### config.mk
export PLATFORM = asap7
export DESIGN_NAME = fetch_stage_flat
export DESIGN_NICKNAME = d
export VERILOG_FILES = /design/src/rtl/fetch_stage_pkg.sv /design/src/rtl/fetch_stage_if.sv /design/src/rtl/fetch_stage_pipe_reg.sv /design/src/rtl/fetch_stage.sv /design/src/flat_wrapper.sv
export SDC_FILE = /design/constraint.sdc
export NUM_CORES = 1
export LEC_CHECK = 0
export CELL_PAD_IN_SITES_DETAIL_PLACEMENT = 0
export CELL_PAD_IN_SITES_GLOBAL_PLACEMENT = 2
export CORE_ASPECT_RATIO = 0.7
export CORE_UTILIZATION = 37
export CORNER = BC
export DETAILED_ROUTE_END_ITERATION = 10
export DONT_BUFFER_PORTS = 1
export GPL_TIMING_DRIVEN = 0
export HOLD_SLACK_MARGIN = 6.0
export PLACE_DENSITY = 0.86
export SYNTH_ARGS = -nofsm -noshare
export SYNTH_HDL_FRONTEND = slang
export SYNTH_SLANG_ARGS = --single-unit
### constraint.sdc
# times in ps, capacitances in fF
create_clock -name clk -period 200 [get_ports clk]
set_clock_uncertainty 15 [all_clocks]
set_input_delay 20 -clock clk [delete_from_list [all_inputs] [get_ports clk]]
set_output_delay 20 -clock clk [all_outputs]
set_load 0.5 [all_outputs]
### src/rtl/fetch_stage_pkg.sv
// rtl/fetch_stage_pkg.sv - shared CPU definitions: opcodes, NOP word, fetch state encoding
package cpu_defs;

    localparam logic [15:0] DEF_RESET_PC = 16'h0000;
    localparam logic [15:0] DEF_NOP_INST = 16'h0000;
    localparam logic [3:0]  DEF_HLT_OPC  = 4'hF;
    localparam logic [3:0]  OPC_BEQ      = 4'hC;
    localparam logic [3:0]  OPC_BNE      = 4'hD;

    typedef enum logic [1:0] {
        ST_FETCH = 2'd0,
        ST_WAIT  = 2'd1,
        ST_HALT  = 2'd2
    } fetch_state_e;

    // Instructions are halfword aligned, so bit 0 of any jump target is dropped.
    function automatic logic [15:0] align_pc(input logic [15:0] addr);
        return addr & 16'hFFFE;
    endfunction

endpackage

### src/rtl/fetch_stage_if.sv
// rtl/fetch_stage_if.sv - instruction-memory fetch handshake between fetch stage and memory
interface fetch_stage_if;
    logic [15:0] imem_addr;
    logic        imem_rd;
    logic [15:0] imem_data;
    logic        imem_valid;

    modport master (output imem_addr, output imem_rd, input imem_data, input imem_valid);
    modport slave  (input imem_addr, input imem_rd, output imem_data, output imem_valid);
endinterface

### src/rtl/fetch_stage_pipe_reg.sv
// rtl/fetch_stage_pipe_reg.sv - pipeline register with async reset value, enable and sync clear
module pipe_reg #(
    parameter int           W       = 16,
    parameter logic [W-1:0] RST_VAL = '0,
    parameter logic [W-1:0] CLR_VAL = RST_VAL
) (
    input  logic         clk,
    input  logic         rst_n,
    input  logic         en_i,
    input  logic         clr_i,
    input  logic [W-1:0] d_i,
    output logic [W-1:0] q_o
);

    always_ff @(posedge clk or negedge rst_n) begin
        if (!rst_n) begin
            q_o <= RST_VAL;
        end else if (clr_i) begin
            q_o <= CLR_VAL;
        end else if (en_i) begin
            q_o <= d_i;
        end
    end

endmodule

### src/rtl/fetch_stage.sv
// rtl/fetch_stage.sv - instruction fetch stage and IF/ID register of the 16-bit pipelined CPU
module fetch_stage
    import cpu_defs::*;
#(
    parameter logic [15:0] RESET_PC = DEF_RESET_PC,
    parameter logic [15:0] NOP_INST = DEF_NOP_INST,
    parameter logic [3:0]  HLT_OPC  = DEF_HLT_OPC
) (
    input  logic                 clk,
    input  logic                 rst_n,
    input  logic                 stall,
    input  logic                 if_flush,
    input  logic [15:0]          br_target,
    fetch_stage_if.master        imem,
    output logic [15:0]          if_id_inst,
    output logic [15:0]          if_id_pc_plus2,
    output logic                 if_id_valid,
    output logic                 halt
);

    fetch_state_e state_q, state_d;
    logic [15:0]  pc_q, pc_d;
    logic         pc_en;
    logic         ifid_load, ifid_clr;
    logic         redir_pend_q, redir_pend_d;
    logic [15:0]  redir_tgt_q, redir_tgt_d;
    logic [15:0]  pc_plus2;
    logic         is_hlt;

    assign pc_plus2 = pc_q + 16'd2;
    assign is_hlt   = (imem.imem_data[15:12] == HLT_OPC);

    always_comb begin
        state_d      = state_q;
        pc_d         = pc_q;
        pc_en        = 1'b0;
        ifid_load    = 1'b0;
        ifid_clr     = 1'b0;
        redir_pend_d = redir_pend_q;
        redir_tgt_d  = redir_tgt_q;

        if (if_flush) begin
            ifid_clr = 1'b1;
            if (imem.imem_valid || state_q != ST_WAIT) begin
                pc_d         = align_pc(br_target);
                pc_en        = 1'b1;
                state_d      = ST_FETCH;
                redir_pend_d = 1'b0;
            end else begin
                // The memory still owes us a word for the old PC; redirect once it lands.
                redir_tgt_d  = align_pc(br_target);
                redir_pend_d = 1'b1;
            end
        end else if (!stall) begin
            if (state_q == ST_HALT) begin
                ifid_clr = 1'b1;
            end else if (!imem.imem_valid) begin
                ifid_clr = 1'b1;
                state_d  = ST_WAIT;
            end else if (redir_pend_q) begin
                ifid_clr     = 1'b1;
                pc_d         = redir_tgt_q;
                pc_en        = 1'b1;
                redir_pend_d = 1'b0;
                state_d      = ST_FETCH;
            end else if (is_hlt) begin
                ifid_load = 1'b1;
                state_d   = ST_HALT;
            end else begin
                ifid_load = 1'b1;
                pc_d      = pc_plus2;
                pc_en     = 1'b1;
                state_d   = ST_FETCH;
            end
        end
    end

    always_ff @(posedge clk or negedge rst_n) begin
        if (!rst_n) begin
            state_q      <= ST_FETCH;
            redir_pend_q <= 1'b0;
            redir_tgt_q  <= 16'h0000;
        end else begin
            state_q      <= state_d;
            redir_pend_q <= redir_pend_d;
            redir_tgt_q  <= redir_tgt_d;
        end
    end

    pipe_reg #(.W(16), .RST_VAL(RESET_PC)) u_pc (
        .clk(clk), .rst_n(rst_n), .en_i(pc_en), .clr_i(1'b0), .d_i(pc_d), .q_o(pc_q)
    );

    pipe_reg #(.W(16), .RST_VAL(NOP_INST)) u_ifid_inst (
        .clk(clk), .rst_n(rst_n), .en_i(ifid_load), .clr_i(ifid_clr),
        .d_i(imem.imem_data), .q_o(if_id_inst)
    );

    pipe_reg #(.W(16), .RST_VAL(16'h0000)) u_ifid_pc2 (
        .clk(clk), .rst_n(rst_n), .en_i(ifid_load), .clr_i(ifid_clr),
        .d_i(pc_plus2), .q_o(if_id_pc_plus2)
    );

    pipe_reg #(.W(1), .RST_VAL(1'b0)) u_ifid_valid (
        .clk(clk), .rst_n(rst_n), .en_i(ifid_load), .clr_i(ifid_clr),
        .d_i(1'b1), .q_o(if_id_valid)
    );

    assign imem.imem_addr = pc_q;
    assign imem.imem_rd   = (state_q != ST_HALT);
    assign halt           = (state_q == ST_HALT);

endmodule

### src/flat_wrapper.sv
// flat-port wrapper written by rule: the top's interface ports become plain ports
module fetch_stage_flat import cpu_defs::*;
#(
    parameter logic [15:0] RESET_PC = DEF_RESET_PC,
    parameter logic [15:0] NOP_INST = DEF_NOP_INST,
    parameter logic [3:0]  HLT_OPC  = DEF_HLT_OPC
)
  (clk, rst_n, stall, if_flush, br_target, if_id_inst, if_id_pc_plus2, if_id_valid, halt, imem_imem_addr, imem_imem_rd, imem_imem_data, imem_imem_valid);
  fetch_stage_if imem_i ();
  input  logic clk;
  input  logic rst_n;
  input  logic stall;
  input  logic if_flush;
  input  logic [15:0] br_target;
  output logic [15:0] if_id_inst;
  output logic [15:0] if_id_pc_plus2;
  output logic if_id_valid;
  output logic halt;
  output wire logic [$bits(imem_i.imem_addr)-1:0] imem_imem_addr;
  output wire logic [$bits(imem_i.imem_rd)-1:0] imem_imem_rd;
  input wire logic [$bits(imem_i.imem_data)-1:0] imem_imem_data;
  input wire logic [$bits(imem_i.imem_valid)-1:0] imem_imem_valid;
  assign imem_imem_addr = imem_i.imem_addr;
  assign imem_imem_rd = imem_i.imem_rd;
  assign imem_i.imem_data = imem_imem_data;
  assign imem_i.imem_valid = imem_imem_valid;
  fetch_stage #(.RESET_PC(RESET_PC), .NOP_INST(NOP_INST), .HLT_OPC(HLT_OPC)) u_core (.clk(clk), .rst_n(rst_n), .stall(stall), .if_flush(if_flush), .br_target(br_target), .imem(imem_i), .if_id_inst(if_id_inst), .if_id_pc_plus2(if_id_pc_plus2), .if_id_valid(if_id_valid), .halt(halt));
endmodule
**After elaboration in Yosys (flattened, before gate mapping)**

Cells that the tools add are included.

- Register bits after elaboration: 67
- Input bits: 37

- Add/sub/neg operators: 1
- Equal/unequal tests: 8
- Muxes and demuxes: 42
- Bitwise gates (word level): 1
- Reductions and logical operators: 7

Operators by type and width:

| kind | number |
|---|---|
| 2-to-1 mux 16 bit | 11 |
| 2-to-1 mux 1 bit | 24 |
| adder 16 x 2 -> 16 bit, second input constant | 1 |
| 2-to-1 mux 2 bit | 7 |
| != test 2 x 1 -> 1 bit, second input constant | 3 |
| AND reduction 3 bit | 2 |
| AND reduction 6 bit | 1 |
| == test 4 bit, second input constant | 1 |
| != test 2 bit, second input constant | 2 |
| nonzero test 2 bit | 2 |
| != test 3 x 2 -> 1 bit, second input constant | 1 |
| == test 2 bit, second input constant | 1 |
| AND reduction 2 bit | 1 |
| logical OR 1 bit | 1 |
| NOT 1 bit | 1 |

**Logic depth before layout (Yosys ltp)**

Gate-level depths: netlist (run 1).

- Depth after elaboration: 8
- Mapped depth: 7
- Gate-level depth less buffers: 5

**Hierarchy**

From an unflattened synthesis (run 1), not the netlist that was laid out.

- Cells, all modules: 453
- Area, all modules: 61.149 µm²

Modules (own cells, without submodules):

| module | instances | cells each | area an instance (µm²) | sequential area each (µm²) |
|---|---|---|---|---|
| pipe_reg at u_core.u_ifid_inst ... | 3 | 86 | 12.145 | 6.065 |
| fetch_stage | 1 | 189 | 23.955 | 6.823 |
| pipe_reg at u_core.u_ifid_valid | 1 | 6 | 0.758 | 0.379 |

**Worst setup path before layout (run 1)**

No wires, ideal clock.

- Path kind: register to register
- Start: reg u_core.u_pc.q_o[5]
- End: reg u_core.u_pc.q_o[7]
- Data arrival time: 194.6 ps
- Data required time: 179.1 ps
- Path slack: -15.5 ps
- Cell stages (with the launch flop): 6
- Buffers on the path: 0
- Period minus slack after synthesis: 215.5 ps
- Cell sequence: DFFASRHQNx1 > OR5x2 > OR3x1 > AND3x1 > OR5x1 > OA211x2

- Word-level cells in the longest chain between the ends: 7

Ends and longest elaborated chain:

| element | line | source |
|---|---|---|
| from (decl) | fetch_stage_pipe_reg.sv:12 | `output logic [W-1:0] q_o` |
| from (signal assigned) | fetch_stage_pipe_reg.sv:21 | `q_o <= d_i;` |
| adder 16 x 2 -> 16 bit | fetch_stage.sv:30 | `assign pc_plus2 = pc_q + 16'd2;` |
| 2-to-1 mux 16 bit | fetch_stage.sv:66 | `end else if (is_hlt) begin` |
| 2-to-1 mux 16 bit | fetch_stage.sv:60 | `end else if (redir_pend_q) begin` |
| 2-to-1 mux 16 bit | fetch_stage.sv:57 | `end else if (!imem.imem_valid) begin` |
| 2-to-1 mux 16 bit | fetch_stage.sv:55 | `if (state_q == ST_HALT) begin` |
| 2-to-1 mux 16 bit | fetch_stage.sv:54 | `end else if (!stall) begin` |
| 2-to-1 mux 16 bit | fetch_stage.sv:42 | `if (if_flush) begin` |

Every way passes these cells. The select of a mux whose other input is x is not followed.
A chain may end at the register's enable or synchronous reset.

**Final worst setup path (run 1)**

- Start: reg u_core.u_pc.q_o[4]
- End: reg u_core.u_pc.q_o[9]

The elaborated chain is that of the path after synthesis.

==> summary.txt, run 1 <==
Outcome
  – Status: finished, violations left
  – Failing checks: negative setup slack

Setup path
  – WP data required: 226 ps
  – Critical path cell sequence: OR4x2, OR3x1, AND3x1, OR5x1, OA211x2
  – Critical path capture point type: flop
  – Crit path to: u_core.u_pc.q_o[9]
  – Cells on worst reg2reg path: 5
  – CP max FO: 6
  – Worst r2r src: u_core.u_pc.q_o[4]
  – R2r setup slk: -18 ps
  – Worst EP arrival: between 200 and 250 ps
  – CP max-delay cell: DFFASRHQNx1
  – Crit path largest cell delay: a little over 50 ps
  – Worst R2R End: u_core.u_pc.q_o[9]
  – Crit path from: u_core.u_pc.q_o[4]
  – Setup Crit Path Kind: reg -> reg
  – Startpoint Class: flop

Yosys
  – Yosys cell types: 31
  – Post-synthesis adder-cell area fraction: 0%
  – Cell count after synthesis: approximately 340
  – Largest family of logic cells by synthesized area: compound AO/OA/AOI/OAI gates
  – XOR/XNOR share of the synthesized area: under 10%
  – Syn Area/Cell: around 0.14 um^2
  – Compound-Gate Fraction of Synth Area: 23.9%
  – Seq/Total Area, Yosys: between 40% and 50%
  – Syn. warnings: 1
  – Simple-gate share of the synthesized area: a little over an eighth
  – Synthesized area: 49.8 um^2
  – Seq cells post-synth: 65

Floorplan
  – I/O Pins: slightly below 90
  – Core area: between 100 and 150 um^2
  – Rows: 35
  – Die height: between 10 and 15 um
  – Die width: 15.9 um
  – Die area: roughly 190 um^2
  – Initial core utilization: about two fifths

Drt
  – Post-DRT Antenna Nets: 0
  – Drt drc: 0
  – Vias per cell: slightly below 7
  – Starting DRT DRC Count: between 100 and 150
  – WL final: roughly 1400 um
  – Mean routed wirelength per cell: approximately 2.1 um
  – Initial DRT Pass Iterations: 4
  – Vias after detailed routing: between 4000 and 5000

STA
  – Crit share post-route: 109%
  – Fin. max-slew vios: 0
  – Fmax: around 4600 MHz
  – Final setup viols: 12
  – Hold_ws: around 3.6 ps
  – RSZ-0062 raised after global routing: true
  – Measured slew at the worst slew-check pin: between 200 and 250 ps
  – Fin crit period: 218 ps
  – Worst setup margin: -18.4 ps
  – Hold Fails Final Rpt: 0
  – Max-Slew Margin vs Limit: between 20% and 30%

Hold path
  – Worst hold path type: in -> async

Finish
  – ANT cells: 0
  – Fin util: a little over half
  – Area Overhead vs Synth: 40.0%
  – Commonest non-fill, non-tap cells in the layout: BUFx2 (169), DFFASRHQNx1 (65), TIEHIx1 (65)
  – Layout Nets: 630
  – Share of cells above drive strength 1: between 40 and 50%
  – Post-route insts no fill: approximately 670
  – Commonest non-fill, non-tap cell in the layout: BUFx2

Placed design
  – Routability cong.: between 0.5 and 0.6
  – IO buf count: 0
  – Hpwl dp: 939 um
  – Placed cells: 479
  – Place WS: -28.3 ps

GRT
  – GRT overflow: 0
  – Gr usage total: under 10%
  – Largest net degree at the start of global routing: between 60 and 70
  – First-pass GRT wire length: slightly above 2000 um
  – Vias in the first global route: ~4100

CTS
  – CTS Buffer Depth: 2
  – Root Driver: BUFx4
  – Sink Count: 65
  – Skew-Pair Late Insertion Delay: 46 ps
  – H-tree levels: 3
  – TritonCTS clock tree: done
  – CTS Buf Count: 9
  – Clk slew on worst S/H paths: 16 ps

Pwr
  – Lkg Pwr: roughly 0.034 uW
  – Total Power: approximately 1400 uW
  – Power per cell area: 20100 nW/um^2
  – Worst vdd ir: 5400 uV

Job
  – Max-cap check violation count: 0
-- per-stage QoR --
step                      TNS, ps  area [um^2]
after floorplan             -54.5         52.6
after global placement       -486         54.6
after detailed placement     -520         54.6
after CTS                    -107         65.8
after global routing         -148         69.7
final                       -99.0         69.7
-- metal layers --
layer  GRT usage, %  vias to the layer above  wire, um
M6                0                        0         0
M7                0                        -         0
M2             21.2                     2502       548
M3             16.9                      333       660
M5             2.23                        0        57
M4             3.87                       64       156
M1                -                     1621         -
-- what timing repair did --
action                                 4_1_cts  5_1_grt
setup endpoints to repair                   32       28
setup buffers                               16        5
hold buffers                               104       49
endpoints found under the hold margin      130       31
pin swaps                                   17        9
cloned                                       0        0
resized for setup                           11        2
-- Yosys cell counts --
master / count / area [um^2]
AO21x1: 8 / 0.700
AND2x2: 4 / 0.350
INVx1: 63 / 2.76
AO32x1: 32 / 3.73
OR4x2: 1 / 0.117
AO22x1: 3 / 0.394
NOR2x1: 8 / 0.700
DFFASRHQNx1: 65 / 24.6
AOI21x1: 7 / 0.816
AND3x1: 10 / 0.875
XNOR2x2: 9 / 1.44
NAND2x1: 18 / 1.57
BUFx6f: 1 / 0.146
AOI22x1: 2 / 0.292
BUFx2: 20 / 1.46
OA211x2: 5 / 0.583
TIELOx1: 1 / 0.0437
OR5x2: 1 / 0.131
OAI21x1: 15 / 1.75
OR4x1: 11 / 1.12
OR5x1: 2 / 0.233
OR3x1: 14 / 1.22
TIEHIx1: 1 / 0.0437
OA22x2: 1 / 0.146
AND4x1: 2 / 0.204
OAI22x1: 5 / 0.729
OR2x2: 3 / 0.262
BUFx3: 6 / 0.525
AO221x1: 1 / 0.146
AOI211x1: 1 / 0.175
OA21x2: 24 / 2.45
-- how the worst min path moves through the flow --
stage	endpoint	cells after the start
2_1_floorplan	u_core.redir_pend_q	0
3_3_place_gp	u_core.u_ifid_pc2.q_o[2]	0
3_5_place_dp	u_core.redir_tgt_q[2]	0
4_1_cts	u_core.u_ifid_inst.q_o[9]	2
5_1_grt	u_core.u_ifid_pc2.q_o[5]	1
6_report	u_core.redir_tgt_q[2]	1
-- registers in the layout, summed over array words and instances (netlist names) --
signal and flops:
u_core.u_ifid_inst.q_o 16, u_core.redir_tgt_q 15, u_core.u_ifid_pc2.q_o 15, u_core.u_pc.q_o 15
u_core.state_q 2, u_core.redir_pend_q 1, u_core.u_ifid_valid.q_o 1
-- area by class of cell --
type	instances	area [um^2]
fill	698	61.0
sequential	65	24.6
multi-input combinational	187	20.3
timing repair buffer	174	13.1
tie	67	2.93
inverter	63	2.78
buffer	26	2.08
tap	70	2.04
clock buffer	14	1.75
clock inverter	1	0.0875
-- worst max-delay path, delay by kind of cell (launching register included) --
kind	cells	cell delay (ps)
AND/OR/NAND/NOR	4	120
flip-flops	1	52
AO/OA/AOI/OAI	1	26
-- where the power goes --
group,switching [uW],leakage (uW),internal [uW]
Sequential,61.6,0.00725,469
Clock,175,0.00148,217
Combinational,220,0.0253,255
-- cells by family after synthesis --
| family | count (synthesis) |
|---|---|
| XOR/XNOR | 9 |
| flip-flops | 65 |
| buffers and inverters | 90 |
| AND/OR/NAND/NOR | 74 |
| other | 2 |
| AO/OA/AOI/OAI | 104 |
(Power assumes the default switching activity.)
==> run 2, diff against run 1 <==
==> constraint.sdc (replaced) <==
# times in ps, capacitances in fF
create_clock -name clk -period 180 [get_ports clk]
set_clock_uncertainty 15 [all_clocks]
set_input_delay 18 -clock clk [delete_from_list [all_inputs] [get_ports clk]]
set_output_delay 18 -clock clk [all_outputs]
set_load 0.5 [all_outputs]
==> run 2 against run 1 <==
Against the previous run:
- the flow still finishes with violations (negative setup slack)
- non-clock buffer count increased by 35
- core utilization increased by 4.4 points
- sequential cell count unchanged
- wire length increased by 6.4%
- die area unchanged
- register-to-register slack got worse by 19 ps
- design area increased by 8.2%
- global-route usage increased by 0.28 points
- clock power increased by 26%
- via count increased by 4.4%
- largest power group is now combinational cells
==> summary.txt, run 2 (synthesis gave the netlist of run 1 again) <==
Finish
  – Final Cell Area: between 70 and 80 um^2
  – Share of cells above drive strength 1: around 50%
  – Fin util: 57.7%
  – Area Overhead vs Synth: 51.5%
  – Max reg flops: 16
  – Commonest non-fill, non-tap cells in the layout: BUFx2 (177), DFFASRHQNx1 (65), TIEHIx1 (65)
  – Fill count: between 600 and 700
  – Most flops, register: u_core.u_ifid_inst.q_o
  – ANT cells: 0
  – Layout Nets: between 600 and 700
  – Commonest non-fill, non-tap cell in the layout: BUFx2

Drt
  – Initial DRT Pass Iterations: 4
  – M3 WL post-DR: 727 um
  – Vias after detailed routing: roughly 4700
  – Drt drc: 0
  – Starting DRT DRC Count: 88
  – M2 Wirelength: 556 um
  – Mean routed wirelength per cell: roughly 2.2 um
  – Routed wl M4: roughly 180 um
  – WL final: 1520 um
  – Vias per cell: approximately 6.7
  – Post-DRT Antenna Nets: 0

GRT
  – Vias in the first global route: ~4000
  – Largest net degree at the start of global routing: 66
  – First-pass GRT wire length: between 2000 and 2500 um
  – Gr usage total: ~9%
  – GRT overflow: 0

CTS
  – TritonCTS clock tree: done
  – H-tree levels: 3
  – Root Driver: BUFx4
  – Clk slew on worst S/H paths: about 17 ps
  – Skew-Pair Late Insertion Delay: approximately 47 ps
  – CTS Buf Count: 9
  – CTS Buffer Depth: 2
  – Sink Count: 65

Floorplan
  – Core area: 131 um^2
  – Die height: about 12 um
  – Rows: 35
  – Initial core utilization: a little under two fifths
  – Die area: between 150 and 200 um^2
  – Die width: 15.9 um
  – I/O Pins: 88

STA
  – Max-Slew Margin vs Limit: between 20% and 30%
  – Hold Fails Final Rpt: 0
  – Crit share post-route: 121%
  – Fmax: ~4600 MHz
  – Fin. max-slew vios: 0
  – Fin crit period: about 220 ps
  – Measured slew at the worst slew-check pin: approximately 230 ps
  – Final setup viols: 58
  – RSZ-0062 raised after global routing: true
  – Worst setup margin: -37.6 ps

Hold path
  – HP Start: br_target[1]
  – Hold path depth: 5
  – Worst hold path type: in -> reg
  – Worst Hold End: u_core.redir_tgt_q[1]

Setup path
  – Cells on worst reg2reg path: 6
  – Worst r2r src: u_core.u_pc.q_o[1]
  – Setup Crit Path Kind: reg -> reg
  – R2r setup slk: -38 ps
  – Startpoint Class: flop
  – Critical path capture point type: flop
  – Worst R2R End: u_core.u_pc.q_o[9]
  – WP data required: 207 ps
  – Worst EP arrival: between 200 and 250 ps
  – CP max FO: 6

Job
  – Max-cap check violation count: 0

Pwr
  – Power per cell area: between 20000 and 25000 nW/um^2
  – Lkg Pwr: a little over 0.04 uW
  – Worst vdd ir: ~6000 uV

Placed design
  – IO buf count: 0
  – Routability cong.: ~0.57
  – Hpwl dp: around 940 um
  – Area of placed instances: about 55 um^2

Outcome
  – Failing checks: negative setup slack
  – Status: finished, violations left
## run 2: changes by cell type in the layout (fill, tap and decap cells not counted), moves of 2 or more
| cell | previous run | this run |
|---|---|---|
| BUFx6f | 2 | 22 |
| NAND2x1 | 18 | 7 |
| NAND2x2 | 0 | 11 |
| BUFx2 | 169 | 177 |
| BUFx3 | 29 | 33 |
| BUFx12 | 1 | 3 |
| BUFx12f | 0 | 2 |
| INVx1 | 61 | 59 |
| INVx2 | 2 | 4 |
## run 2: how the worst max path moves through the flow
stage | to | slack (ps) | from | cells past startpoint
6_report | u_core.u_pc.q_o[9] | -38 | u_core.u_pc.q_o[1] | 6
2_1_floorplan | u_core.u_pc.q_o[7] | -35 | u_core.u_pc.q_o[1] | 6
3_3_place_gp | u_core.u_pc.q_o[9] | -45 | u_core.u_pc.q_o[2] | 5
3_5_place_dp | u_core.u_pc.q_o[9] | -47 | u_core.u_pc.q_o[2] | 5
4_1_cts | u_core.u_pc.q_o[9] | -36 | u_core.u_pc.q_o[1] | 6
5_1_grt | u_core.u_pc.q_o[9] | -41 | u_core.u_pc.q_o[1] | 6
## run 2: critical path: stages (launching register included)
cell and delay (ps):
DFFASRHQNx1 44, BUFx6f 17, OR4x2 36, OR3x1 28, AND3x1 15, OR5x1 31, OA211x2 26
## run 2: what timing repair did
item,CTS,global route
setup buffers,27,13
resized for setup,36,21
hold buffers,106,60
endpoints found under the hold margin,130,31
pin swaps,25,15
endpoints found under the setup margin,60,62
gates cloned,3,3
## run 2: per-stage QoR
| step | std cells | TNS, ps | power, uW | worst slack (ps) | hold WS (ps) |
|---|---|---|---|---|---|
| 2_1_floorplan | 409 | -431 | 946 | -35.2 | -13.9 |
| 3_5_place_dp | 479 | -1143 | 1000 | -47.2 | -9.49 |
| 5_1_grt | 704 | -1024 | 1740 | -40.6 | 5.88 |
| 4_1_cts | 631 | -802 | 1630 | -36.3 | -33.4 |
| 6_report | 704 | -853 | 1700 | -37.6 | 6.48 |
| 3_3_place_gp | 479 | -1057 | 995 | -44.9 | -9.62 |
## run 2: area by class of cell
| class | instances | area, um^2 | area share (%) |
|---|---|---|---|
| plain buffers | 26 | 2.89 | 3.83 |
| clock buffers | 14 | 1.97 | 2.61 |
| repair buffers | 209 | 16.8 | 22.2 |
| multi-input cells | 188 | 21.2 | 28.1 |
| inverters | 63 | 2.81 | 3.73 |
| flip-flops and latches | 65 | 24.6 | 32.7 |
| well taps | 70 | 2.04 | 2.71 |
| clock inverters | 2 | 0.175 | 0.232 |
| tie cells | 67 | 2.93 | 3.89 |
## run 2: per-layer routing
layer,track usage (%),share of wire (%),vias up
M1,-,-,1695
M2,22.3,37,2616
M3,17.4,48,350
M4,3.63,12,59
M5,2.21,3.2,0
M6,0,0,0
M7,0,0,-
## run 2: report_power, final
group / internal (uW) / total [uW] / switching (uW)
clock network: 287 / 494 / 207
logic: 340 / 603 / 263
registers: 521 / 599 / 77.9
==> run 3, diff against run 2 <==
--- a/config.mk
+++ b/config.mk
@@ -15,6 +15,7 @@
 export GPL_TIMING_DRIVEN = 0
 export HOLD_SLACK_MARGIN = 6.0
 export PLACE_DENSITY = 0.86
+export REMOVE_ABC_BUFFERS = 1
 export SYNTH_ARGS = -nofsm -noshare
 export SYNTH_HDL_FRONTEND = slang
 export SYNTH_SLANG_ARGS = --single-unit
==> run 3 against run 2 <==
Against the previous run:
- the flow still finishes with violations (negative setup slack)
- fmax shrank 0.83%
- wire length down 13%
- total power shrank 9.5%
- worst setup slack got worse by 1.8 ps
- register-to-register slack got worse by 2 ps
- critical path depth decreased by 1
- sequential share of layout area increased by 3.0 points
- non-clock buffer count is 47 lower
- first-iteration DRC count fell by 33%
- critical endpoint unchanged
- largest cell class unchanged
==> summary.txt, run 3 (synthesis gave the netlist of run 1 again) <==
Floorplan
  – I/O Pins: 88
  – Die area: 186 um^2
  – Die height: between 10 and 15 um
  – Rows: 35
  – Initial core utilization: 38.1%
  – Core area: 131 um^2
  – Die width: 15.9 um

Finish
  – ANT cells: 0
  – Post-route insts no fill: approximately 660
  – Share of cells above drive strength 1: 45.1%
  – Commonest non-fill, non-tap cells in the layout: BUFx2 (170), DFFASRHQNx1 (65), TIEHIx1 (65)
  – Max reg flops: 16
  – Final Cell Area: about 69 um^2
  – Area Overhead vs Synth: 38.9%
  – Most flops, register: u_core.u_ifid_inst.q_o
  – Fin util: approximately 53%
  – Commonest non-fill, non-tap cell in the layout: BUFx2
  – Layout Nets: between 600 and 700

Placed design
  – Placed cells: 452
  – Hpwl dp: 748 um
  – Routability cong.: 0.540
  – IO buf count: 0
  – Area of placed instances: around 53 um^2

Drt
  – Vias after detailed routing: 4357
  – WL final: roughly 1300 um
  – Routed wl M4: 158 um
  – M3 WL post-DR: around 610 um
  – Initial DRT Pass Iterations: 3
  – Starting DRT DRC Count: 59
  – Vias per cell: approximately 6.6
  – M2 Wirelength: approximately 510 um
  – Drt drc: 0
  – Post-DRT Antenna Nets: 0
  – Mean routed wirelength per cell: approximately 2.0 um

CTS
  – Sink Count: between 60 and 70
  – CTS Buffer Depth: 2
  – Root Driver: BUFx4
  – CTS Buf Count: 9
  – H-tree levels: 3
  – Clk slew on worst S/H paths: about 17 ps
  – TritonCTS clock tree: done
  – Skew-Pair Late Insertion Delay: about 47 ps

Outcome
  – Status: finished, violations left
  – Failing checks: negative setup slack

GRT
  – Largest net degree at the start of global routing: 66
  – Vias in the first global route: between 3000 and 4000
  – First-pass GRT wire length: 1900 um
  – Gr usage total: just over 8%
  – GRT overflow: 0

STA
  – RSZ-0062 raised after global routing: true
  – Fin. max-slew vios: 0
  – Measured slew at the worst slew-check pin: approximately 240 ps
  – Crit share post-route: 122%
  – Final setup viols: 60
  – Hold Fails Final Rpt: 0
  – Max-Slew Margin vs Limit: about a quarter
  – Worst setup margin: -39.4 ps
  – Fin crit period: between 200 and 250 ps
  – Fmax: 4560 MHz

Job
  – Max-cap check violation count: 0

Pwr
  – Power per cell area: between 20000 and 25000 nW/um^2
  – Worst vdd ir: 6480 uV
  – Lkg Pwr: roughly 0.034 uW

Setup path
  – Setup Crit Path Kind: reg -> reg
  – Worst EP arrival: between 200 and 250 ps
  – CP max FO: 6
  – Critical path capture point type: flop
  – Startpoint Class: flop
  – R2r setup slk: -39 ps
  – WP data required: ~210 ps

Hold path
  – Worst hold path type: in -> async
==> run 3: changes by cell type in the layout (fill, tap and decap cells not counted), moves of 2 or more <==
cell / previous run / this run
BUFx3: 33 / 16
NAND2x1: 7 / 18
BUFx6f: 22 / 4
NAND2x2: 11 / 0
BUFx2: 177 / 170
INVx4: 2 / 0
==> run 3: worst paths after layout <==
kind | startpoint | to | cells past startpoint
min in group clk | br_target[8] | u_core.redir_tgt_q[8] | 5
worst max register to register | u_core.u_pc.q_o[2] | u_core.u_pc.q_o[9] | 5
max in group asynchronous | rst_n | u_core.u_ifid_inst.q_o[9] | 2
worst min-delay path | rst_n | u_core.redir_tgt_q[3] | 2
worst min register to register | u_core.u_ifid_pc2.q_o[2] | u_core.u_ifid_pc2.q_o[2] | 1
worst max-delay path | u_core.u_pc.q_o[2] | u_core.u_pc.q_o[9] | 5
==> run 3: final cells by class <==
cell class	instances	area, um^2
Timing Repair Buffer	188	14.4
Sequential cell	65	24.6
Fill cell	670	61.5
Tie cell	67	2.93
Multi-Input combinational cell	188	20.4
Inverter	63	2.83
Clock buffer	15	1.78
Clock inverter	1	0.0729
Tap cell	70	2.04
==> run 3: timing repair <==
item                                    4_1_cts  5_1_grt
gates resized for setup                      10        7
hold endpoints to repair                    130       32
endpoints found under the setup margin       65       61
setup buffers                                12        9
hold buffers                                101       66
cloned                                        0        1
pin swaps                                    21       16
==> run 3: power by group <==
part | switching, uW | internal [uW] | leakage (uW)
logic | 231 | 273 | 0.0251
registers | 73.5 | 522 | 0.00725
clock network | 194 | 242 | 0.00147
==> run 3: per-stage QoR <==
| step | hold WS [ps] | TNS [ps] | worst slack [ps] | power (uW) |
|---|---|---|---|---|
| detailed placement | -12.3 | -9303 | -185 | 968 |
| global route | 5.63 | -1328 | -42.2 | 1590 |
| CTS | -33.8 | -1722 | -38.7 | 1490 |
| floorplan | -13.9 | -5460 | -116 | 921 |
| finish | 3.70 | -1081 | -39.4 | 1530 |
| global placement | -12.4 | -9312 | -187 | 964 |
==> run 3: metal layers <==
metal | track usage, % | part of all wire (%) | vias up
M7 | 0 | 0 | -
M2 | 19.0 | 39 | 2395
M4 | 3.95 | 12 | 57
M5 | 1.83 | 3.0 | 0
M3 | 15.5 | 46 | 302
M1 | - | - | 1603
M6 | 0 | 0 | 0
==> run 3: critical path, stage by stage, from the launching register on <==
cell         delay [ps]
DFFASRHQNx1          57
OR4x2                45
OR3x1                29
AND3x1               16
OR5x1                24
OA211x2              26
